## config.mk

```make
export PLATFORM = asap7
export DESIGN_NAME = div_arbiter
export DESIGN_NICKNAME = d
export VERILOG_FILES = /design/src/rtl/div_arb_pkg.sv /design/src/rtl/div_core.sv /design/src/rtl/div_arbiter.sv
export SDC_FILE = /design/constraint.sdc
export NUM_CORES = 1
export LEC_CHECK = 0
export ABC_AREA = 0
export ABC_CLOCK_PERIOD_IN_PS = 1790
export BUFFER_PORTS_ARGS = -buffer_cell BUFx4_ASAP7_75t_R
export CAP_MARGIN = 25
export CORE_MARGIN = 1
export CORE_UTILIZATION = 55
export CORNER = WC
export CTS_CLUSTER_DIAMETER = 40
export DETAILED_ROUTE_END_ITERATION = 12
export PLACE_DENSITY = 0.86
export SLEW_MARGIN = 25
export SYNTH_ARGS = -nofsm -noshare
export SYNTH_HDL_FRONTEND = slang
export SYNTH_HIERARCHICAL = 1
export SYNTH_MINIMUM_KEEP_SIZE = 0
export SYNTH_SLANG_ARGS = --single-unit
```

## constraint.sdc

```tcl
# times in ps, capacitances in fF
create_clock -name clk -period 1790 [get_ports clk]
set_clock_uncertainty 10 [all_clocks]
set_input_delay 0 -clock clk [delete_from_list [all_inputs] [get_ports clk]]
set_output_delay 0 -clock clk [all_outputs]
set_load 2 [all_outputs]
```

## src/rtl/div_arb_pkg.sv

```systemverilog
// div_arb_pkg: shared types and constants for the divider arbiter.
// Holds the arbiter FSM state enum, default data width and core latency.
package div_arb_pkg;

    localparam int DIV_DATA_W   = 32;
    localparam int DIV_CORE_LAT = 32;

    typedef enum logic [1:0] {
        IDLE,
        ISSUE,
        WAIT,
        RESP
    } state_t;

endpackage

```

## src/rtl/div_core.sv

```systemverilog
// div_core: unsigned restoring divider, one quotient bit per cycle.
// Ports: clk, rst (async, active-low), start, dividend, divisor in;
//        done pulse DIV_CORE_LAT cycles after start, quotient, remainder out.
module div_core
    import div_arb_pkg::*;
#(
    parameter int DATA_W = DIV_DATA_W
) (
    input  logic              clk,
    input  logic              rst,
    input  logic              start,
    input  logic [DATA_W-1:0] dividend,
    input  logic [DATA_W-1:0] divisor,
    output logic              done,
    output logic [DATA_W-1:0] quotient,
    output logic [DATA_W-1:0] remainder
);

    localparam int CW = $clog2(DIV_CORE_LAT + 1);

    logic              active;
    logic [CW-1:0]     cnt;
    logic [DATA_W-1:0] dvs_q;
    logic [DATA_W-1:0] quo_q;
    logic [DATA_W-1:0] rem_q;

    logic [DATA_W-1:0] s_rem;
    logic [DATA_W-1:0] s_quo;
    logic [DATA_W-1:0] s_dvs;
    logic [DATA_W:0]   trial;
    logic [DATA_W:0]   diff;
    logic              take;
    logic [DATA_W-1:0] n_rem;
    logic [DATA_W-1:0] n_quo;

    // The start cycle already performs the first iteration straight from
    // the operands, so the last bit lands one cycle before done.
    always_comb begin
        s_rem = start ? '0       : rem_q;
        s_quo = start ? dividend : quo_q;
        s_dvs = start ? divisor  : dvs_q;
        trial = {s_rem, s_quo[DATA_W-1]};
        diff  = trial - {1'b0, s_dvs};
        take  = (trial >= {1'b0, s_dvs});
        n_rem = take ? diff[DATA_W-1:0] : trial[DATA_W-1:0];
        n_quo = {s_quo[DATA_W-2:0], take};
    end

    assign done      = active && (cnt == CW'(DIV_CORE_LAT));
    assign quotient  = quo_q;
    assign remainder = rem_q;

    always_ff @(posedge clk or negedge rst) begin
        if (!rst) begin
            active <= 1'b0;
            cnt    <= '0;
            dvs_q  <= '0;
            quo_q  <= '0;
            rem_q  <= '0;
        end else if (start) begin
            active <= 1'b1;
            cnt    <= CW'(1);
            dvs_q  <= divisor;
            quo_q  <= n_quo;
            rem_q  <= n_rem;
        end else if (active) begin
            if (done) begin
                active <= 1'b0;
            end else begin
                cnt <= cnt + 1'b1;
                // Narrow widths finish early and just idle to the fixed latency.
                if (int'(cnt) < DATA_W) begin
                    quo_q <= n_quo;
                    rem_q <= n_rem;
                end
            end
        end
    end

endmodule

```

## src/rtl/div_arbiter.sv

```systemverilog
// div_arbiter: round-robin arbiter sharing one div_core among NREQ requesters.
// Ports: clk, rst (async, active-low); req_valid/req_ready and packed
//        req_dividend/req_divisor per requester; one-hot rsp_valid,
//        rsp_ready, shared rsp_quotient/rsp_remainder; busy.
// Option: define DIV_ZERO_BYPASS_EN to answer divisor-0 requests in one
//         cycle without running the core.
module div_arbiter
    import div_arb_pkg::*;
#(
    parameter int NREQ   = 4,
    parameter int DATA_W = DIV_DATA_W
) (
    input  logic                   clk,
    input  logic                   rst,
    input  logic [NREQ-1:0]        req_valid,
    output logic [NREQ-1:0]        req_ready,
    input  logic [NREQ*DATA_W-1:0] req_dividend,
    input  logic [NREQ*DATA_W-1:0] req_divisor,
    output logic [NREQ-1:0]        rsp_valid,
    input  logic [NREQ-1:0]        rsp_ready,
    output logic [DATA_W-1:0]      rsp_quotient,
    output logic [DATA_W-1:0]      rsp_remainder,
    output logic                   busy
);

    localparam int IW = (NREQ > 1) ? $clog2(NREQ) : 1;

    state_t            state;
    state_t            state_nx;
    logic [IW-1:0]     rr_ptr;
    logic [IW-1:0]     owner;
    logic [IW-1:0]     gnt_idx;
    logic              gnt_any;
    logic [IW:0]       sum;
    logic [DATA_W-1:0] opa;
    logic [DATA_W-1:0] opb;
    logic [DATA_W-1:0] q_r;
    logic [DATA_W-1:0] r_r;
    logic [DATA_W-1:0] sel_a;
    logic [DATA_W-1:0] sel_b;
    logic              xfer;
    logic              zero_byp;
    logic              core_start;
    logic              core_done;
    logic [DATA_W-1:0] core_q;
    logic [DATA_W-1:0] core_r;

    // Walk down from the farthest slot so the one nearest rr_ptr wins.
    always_comb begin
        gnt_any = 1'b0;
        gnt_idx = '0;
        sum     = '0;
        for (int k = NREQ - 1; k >= 0; k--) begin
            sum = {1'b0, rr_ptr} + (IW + 1)'(k);
            if (sum >= (IW + 1)'(NREQ)) begin
                sum = sum - (IW + 1)'(NREQ);
            end
            if (req_valid[sum[IW-1:0]]) begin
                gnt_any = 1'b1;
                gnt_idx = sum[IW-1:0];
            end
        end
    end

    assign sel_a = req_dividend[int'(gnt_idx)*DATA_W +: DATA_W];
    assign sel_b = req_divisor[int'(gnt_idx)*DATA_W +: DATA_W];
    assign xfer  = (state == IDLE) && gnt_any;

`ifdef DIV_ZERO_BYPASS_EN
    assign zero_byp = (sel_b == '0);
`else
    assign zero_byp = 1'b0;
`endif

    assign req_ready = (rst && xfer) ? (NREQ'(1) << gnt_idx) : '0;
    assign rsp_valid = (state == RESP) ? (NREQ'(1) << owner) : '0;
    assign busy      = (state != IDLE);
    assign core_start    = (state == ISSUE);
    assign rsp_quotient  = q_r;
    assign rsp_remainder = r_r;

    always_ff @(posedge clk or negedge rst) begin
        if (!rst) begin
            state <= IDLE;
        end else begin
            state <= state_nx;
        end
    end

    always_comb begin
        state_nx = state;
        unique case (state)
            IDLE: begin
                if (xfer) begin
                    state_nx = zero_byp ? RESP : ISSUE;
                end
            end
            ISSUE: state_nx = WAIT;
            WAIT: begin
                if (core_done) begin
                    state_nx = RESP;
                end
            end
            RESP: begin
                if (rsp_ready[owner]) begin
                    state_nx = IDLE;
                end
            end
            default: state_nx = IDLE;
        endcase
    end

    always_ff @(posedge clk or negedge rst) begin
        if (!rst) begin
            rr_ptr <= '0;
            owner  <= '0;
            opa    <= '0;
            opb    <= '0;
            q_r    <= '0;
            r_r    <= '0;
        end else begin
            if (xfer) begin
                owner  <= gnt_idx;
                rr_ptr <= (gnt_idx == IW'(NREQ - 1)) ? '0 : gnt_idx + 1'b1;
                opa    <= sel_a;
                opb    <= sel_b;
                if (zero_byp) begin
                    q_r <= '1;
                    r_r <= sel_a;
                end
            end
            if ((state == WAIT) && core_done) begin
                q_r <= core_q;
                r_r <= core_r;
            end
        end
    end

    div_core #(
        .DATA_W(DATA_W)
    ) u_core (
        .clk      (clk),
        .rst      (rst),
        .start    (core_start),
        .dividend (opa),
        .divisor  (opb),
        .done     (core_done),
        .quotient (core_q),
        .remainder(core_r)
    );

endmodule

```

==> results.yml, run 1 <==
die:
  pin_count: 339
  coreArea_um2: 424
  chipWidth_um: 22.7
  die_height_um: 22.7
  floorplan.die_area_um2: 517
  placement_rows: 76
  initial_core_util: 0.557
layout:
  fin_cells: 2939
  n_fill_cell: 1428
  multi_input_comb_area_um2: 123
  antenna_cells_inserted: 0
  postLayoutCellArea_um2: 326
  seqCellArea_um2: 89.8
  area.growth.synth_to_final_pct: 38.0
  finalNetCount: 3031
  layout-drive-gt1-share: 0.518
placement:
  place.gp.congestion: 0.602
  dpl_cell_area_um2: 277
  hpwl_mm: 4.72
  io_buffers: 338
  place.detailed.instances: 2367
  placement.setup.worst_slack_ps: 675
critical_path:
  r2r_end: "u_core/remainder[7]$_DFFE_PN0P_"
  r2r_cells: 15
  setup.reg_to_reg.worst_slack_ps: 733
  worstSetupEndpoint: "u_core/remainder[7]$_DFFE_PN0P_"
  worst_reg2reg_path_startpoint: "state[1]$_DFFE_PN0P_"
  critPathLaunch: "state[1]$_DFFE_PN0P_"
  crit_arrival_ps: 1170
  startpoint_type: "flop"
  critical_setup_path_class: "flop to flop"
  worstPathMaxFanout: 82
  worst_ep_required_time_ps: 1903
  endpoint_kind: "flop"
run_status:
  outcome: "finished clean"
hold_path:
  hold_path_class: "input pin to flop"
timing:
  timing.max_slew.rel_slack: 0.202
  totalNegativeSetupSlack_ps: 0
  tightest_slew_ps: 255
  hold_ws_ps: 4.79
  final.setup.worst_slack_ps: 733
  setup-violations-final: 0
  achievable-frequency_ghz: 0.946
  layout_min_cycle_time_ps: 1057
  maxSlewViolCount: 0
  grt_setup_unrepaired: "false"
  layout_worst_path_cycle_share: 0.591
  hold_viol: 0
clocking:
  cts_made_buffers: 29
  cts_tree: "built"
  clock-sinks: 237
  cts-root-buf: "BUFx4_ASAP7_75t_R"
  post-cts-setup-buffers: 0
  max_clock_buf_depth: 3
  cts.hold.buffers_added: 487
  cts.htree.levels: 1
  clkLatencyLatePin_ps: 157
  clk_pin_slew_worst_paths_ps: 26
synthesis:
  synthArstFlopShare: 1.00
  proportion_of_synthesized_chip_area_in_sequential_cells: 0.380
  syn-cell-area_um2: 236
  ys_ff_latch: 237
  postSynthAreaPerCell_um2: 0.134
  synth_ff_type: "DFFASRHQNx1_ASAP7_75t_R"
  yosys.cell_types.count: 48
  syn_inst: 1765
  count_of_synthesis_stage_warnings_from_yosys: 33
global_route:
  grt_start_max_net_pins: 118
  first_pass_grt_wire_length_mm: 12.1
  gr-usage-all-layers: 0.185
  first_global_vias: 21600
  grt.overflow.total: 0
detailed_routing:
  wire_per_inst_um: 3.23
  dr_drc_count: 0
  routed-wl-m3_mm: 4.58
  detail_route.wirelength_mm: 9.50
  m2_length_mm: 2.14
  via_per_inst: 8.74
  detailedRoute.firstPassIterationCount: 5
  routed-wl-m4_mm: 2.00
  route.antenna.remaining_nets: 0
  detail_route.iter0.violations: 1001
  vias: 25700
power_and_ir_drop:
  ir_worst_vdd_mv: 1.66
  static-leakage-power_nw: 3720
  powerDensity_nw_per_um2: 3650
job:
  maxCapViolations: 0
## per-stage QoR
| step | util | total power [W] |
|---|---|---|
| floorplan | - | 0.000842 |
| global placement | 0.648 | 0.000916 |
| detailed placement | 0.652 | 0.000929 |
| CTS | 0.756 | 0.00112 |
| global route | 0.769 | 0.00121 |
| finish | 0.769 | 0.00119 |
## sequential cells by signal (all words and copies together) (netlist names)
name / count
opa: 32
opb: 32
rsp_quotient: 32
rsp_remainder: 32
u_core/dvs_q: 32
u_core/quotient: 32
u_core/remainder: 32
u_core/cnt: 6
owner: 2
rr_ptr: 2
state: 2
u_core/active: 1
## worst max-delay path, cell delays in order, from the launching register on
cell and delay, ps:
DFFASRHQNx1_ASAP7_75t_R 127, INVx1_ASAP7_75t_R 42, NOR2x1_ASAP7_75t_R 49, INVx5_ASAP7_75t_R 97
BUFx2_ASAP7_75t_R 97, BUFx6f_ASAP7_75t_R 54, BUFx6f_ASAP7_75t_R 43, NAND2x1_ASAP7_75t_R 27
AOI22x1_ASAP7_75t_R 43, AND2x2_ASAP7_75t_R 57, AND4x1_ASAP7_75t_R 50, AND4x1_ASAP7_75t_R 44
OR3x1_ASAP7_75t_R 50, OR2x2_ASAP7_75t_R 110, AND2x2_ASAP7_75t_R 62, AO221x1_ASAP7_75t_R 41
## final cells by class
type / count / area share
clock buffers: 52 / 0.0255
clock inverters: 1 / 0.000268
tie cells: 237 / 0.0318
multi-input cells: 1124 / 0.377
flip-flops and latches: 237 / 0.275
repair buffers: 884 / 0.243
inverters: 252 / 0.0340
well taps: 152 / 0.0136
## synthesized netlist by cell type (20+ instances only)
master	instances	area share
DFFASRHQNx1_ASAP7_75t_R	237	0.38
BUFx2_ASAP7_75t_R	118	0.036
OA211x2_ASAP7_75t_R	178	0.088
OA222x2_ASAP7_75t_R	25	0.018
OR3x1_ASAP7_75t_R	20	0.0074
AND2x2_ASAP7_75t_R	45	0.017
OR2x2_ASAP7_75t_R	51	0.019
XOR2x2_ASAP7_75t_R	24	0.016
AO21x1_ASAP7_75t_R	286	0.11
OAI21x1_ASAP7_75t_R	22	0.011
NAND2x1_ASAP7_75t_R	63	0.023
AO222x2_ASAP7_75t_R	40	0.030
NOR2x1_ASAP7_75t_R	85	0.031
OA21x2_ASAP7_75t_R	67	0.029
INVx1_ASAP7_75t_R	250	0.046
XNOR2x2_ASAP7_75t_R	36	0.024
AND3x1_ASAP7_75t_R	34	0.013
## kinds of logic (layout without fill, tap and decap cells)
kind of cell               after synthesis  in the layout  share of synthesized area
and+or+nand+nor                        330            330                      0.127
xor gates and xnor gates                60             60                     0.0407
adders and majority gates               11             11                    0.00610
AOI/OAI and AO/OA                      723            723                      0.347
DFF                                    237            237                      0.380
buffers and inverters                  402           1189                     0.0996
other                                    2            237                   0.000370
## power by group
| group | internal [W] | switching (W) |
|---|---|---|
| logic | 0.000425 | 0.000382 |
| registers | 0.000211 | 0.0000513 |
| clock network | 0.0000691 | 0.0000484 |
## layout by cell type, fill, tap and decap left out, drive strengths merged, types with 3 or more instances in the layout
cell       synthesis  final
AOI21             10     10
OA222             25     25
INV              252    253
BUF              150    936
AO221             17     17
OA211            178    178
MAJ               11     11
OAI21             22     22
OR3               21     21
OR4                3      3
AO222             40     40
NOR2              85     85
OA21              67     67
AND4              17     17
AO32              15     15
XOR2              24     24
OA22               5      5
AND3              35     35
OA31               4      4
XNOR2             36     36
NAND3              3      3
AO22              17     17
NOR3               3      3
AO21             286    286
OAI22             13     13
DFFASRHQN        237    237
NAND2             63     63
TIEHI              2    237
AO211              4      4
AOI22             13     13
OR2               51     51
AND2              45     45
## worst min path at each step
stage	start	to	slack, ps	cells past startpoint
global route	req_divisor[72]	opb[8]$_DFFE_PN0P_	-4	5
floorplan	rst	opa[0]$_DFFE_PN0P_	-38	0
global placement	rst	rsp_remainder[19]$_DFFE_PN0P_	9	1
CTS	req_divisor[98]	opb[2]$_DFFE_PN0P_	-41	4
finish	req_divisor[72]	opb[8]$_DFFE_PN0P_	5	5
detailed placement	rst	rsp_remainder[19]$_DFFE_PN0P_	8	1
## routing by layer
metal	vias up	track usage	part of all wire
M6	0	0.00207	0.0023
M4	849	0.0770	0.21
M7	-	0	0
M1	8026	-	-
M3	4189	0.390	0.48
M5	32	0.0663	0.080
M2	12600	0.375	0.22
(Power assumes the default switching activity.)
==> run 2: changes to the inputs <==
Settings changed: ABC_CLOCK_PERIOD_IN_PS 1790 to 870, CORE_UTILIZATION 55 to 52, PLACE_DENSITY 0.86 to 0.85.
Clock period 1790 ps to 870 ps, I/O delays scaled along.
==> results.yml, run 2 (same netlist as run 1, synthesis figures left out) <==
run_status:
  outcome: "finished clean"
detailed_routing:
  detail_route.iter0.violations: 702
  via_per_inst: 7.96
  dr_drc_count: 0
  route.antenna.remaining_nets: 0
  detailedRoute.firstPassIterationCount: 4
  detail_route.wirelength_mm: 7.06
  vias: 21800
  wire_per_inst_um: 2.58
global_route:
  gr-usage-all-layers: 0.152
  grt_start_max_net_pins: 100
  first_global_vias: 19700
  first_pass_grt_wire_length_mm: 10.6
  grt.overflow.total: 0
critical_path:
  worstPathMaxFanout: 32
  crit_arrival_ps: 902
  critical_setup_path_class: "flop to flop"
  worst_ep_required_time_ps: 941
  endpoint_kind: "flop"
  r2r_cells: 14
  startpoint_type: "flop"
hold_path:
  hold_path_class: "input pin to async pin"
die:
  die_height_um: 23.3
  floorplan.die_area_um2: 544
  pin_count: 339
  initial_core_util: 0.528
  placement_rows: 78
  coreArea_um2: 448
  chipWidth_um: 23.3
timing:
  timing.max_slew.rel_slack: 0.228
  setup-violations-final: 0
  layout_min_cycle_time_ps: 831
  hold_viol: 0
  totalNegativeSetupSlack_ps: 0
  maxSlewViolCount: 0
  achievable-frequency_ghz: 1.20
  tightest_slew_ps: 247
  final.setup.worst_slack_ps: 38.8
  layout_worst_path_cycle_share: 0.955
  grt_setup_unrepaired: "false"
clocking:
  cts_tree: "built"
  cts_made_buffers: 15
  clock-sinks: 237
  max_clock_buf_depth: 3
  cts.htree.levels: 1
  clkLatencyLatePin_ps: 122
  clk_pin_slew_worst_paths_ps: 25
  cts-root-buf: "BUFx8_ASAP7_75t_R"
layout:
  antenna_cells_inserted: 0
  most_frequent_cells_in_the_layout: "BUFx2_ASAP7_75t_R (346), BUFx4_ASAP7_75t_R (339), AO21x1_ASAP7_75t_R (285)"
  layout-drive-gt1-share: 0.480
  mostFrequentLayoutCell: "BUFx2_ASAP7_75t_R"
  area.growth.synth_to_final_pct: 29.9
  finalNetCount: 2838
placement:
  placement.setup.worst_slack_ps: 14.2
  hpwl_mm: 4.81
  io_buffers: 338
  place.gp.congestion: 0.611
power_and_ir_drop:
  powerDensity_nw_per_um2: 7260
  ir_worst_vdd_mv: 3.32
  p_total_w: 0.00223
  static-leakage-power_nw: 3380
job:
  maxCapViolations: 0
run 2: through the flow:
stage	std cells	util	cell area [um^2]	hold WS, ps
after floorplan	2000	-	247	-38.2
after global placement	2376	0.617	276	1.16
after detailed placement	2380	0.618	277	1.50
after CTS	2732	0.683	306	0.357
after global routing	2736	0.685	307	1.15
final	2736	0.685	307	3.88
run 2: worst max-delay path: stages, from the launching register on:
cell and delay (ps):
DFFASRHQNx1_ASAP7_75t_R 92, INVx1_ASAP7_75t_R 35, NOR2x2_ASAP7_75t_R 47, INVx6_ASAP7_75t_R 51, BUFx5_ASAP7_75t_R 69, OR2x2_ASAP7_75t_R 46, AO22x1_ASAP7_75t_R 48, OR3x1_ASAP7_75t_R 43
INVx1_ASAP7_75t_R 18, AND4x1_ASAP7_75t_R 26, OR3x1_ASAP7_75t_R 65, OR3x2_ASAP7_75t_R 99, BUFx2_ASAP7_75t_R 63, OA22x2_ASAP7_75t_R 47, OAI22x1_ASAP7_75t_R 20
run 2: cell type report:
class | count | area, um^2
Clock inverter | 7 | 0.671
Timing Repair Buffer | 704 | 62.5
Fill cell | 1934 | 141
Sequential cell | 237 | 89.8
Timing Repair inverter | 1 | 0.102
Inverter | 252 | 11.1
Tie cell | 237 | 10.4
Multi-Input combinational cell | 1124 | 123
Clock buffer | 18 | 4.83
Tap cell | 156 | 4.55
run 2: worst paths after layout:
check / startpoint / slack (ps) / endpoint
min in group clk: rsp_ready[3] / 4 / state[1]$_DFFE_PN0P_
min: rst / 4 / u_core/dvs_q[17]$_DFF_PN0_
max in group asynchronous: rst / 545 / opa[16]$_DFFE_PN0P_
min reg2reg: u_core/dvs_q[31]$_DFF_PN0_ / 85 / u_core/dvs_q[31]$_DFF_PN0_
max: state[1]$_DFFE_PN0P_ / 39 / u_core/remainder[11]$_DFFE_PN0P_
max reg2reg: state[1]$_DFFE_PN0P_ / 39 / u_core/remainder[11]$_DFFE_PN0P_
run 2: repair_timing:
item,4_1_cts,5_1_grt
hold buffers,327,0
setup endpoints to repair,0,22
hold endpoints to repair,273,0
setup buffers,0,0
run 2: routing by layer:
metal  global-route usage  part of all wire  wire [um]
M7                      0                 0          0
M6                      0                 0          0
M5                 0.0310             0.038        265
M4                 0.0601              0.18       1260
M3                  0.321              0.50       3540
M2                  0.329              0.28       2000
run 2: report_power, final:
part	switching (W)	leakage, nW	internal, W
Clock	0.0000933	115	0.0000944
Sequential	0.0000921	545	0.000435
Combinational	0.000705	2720	0.000805
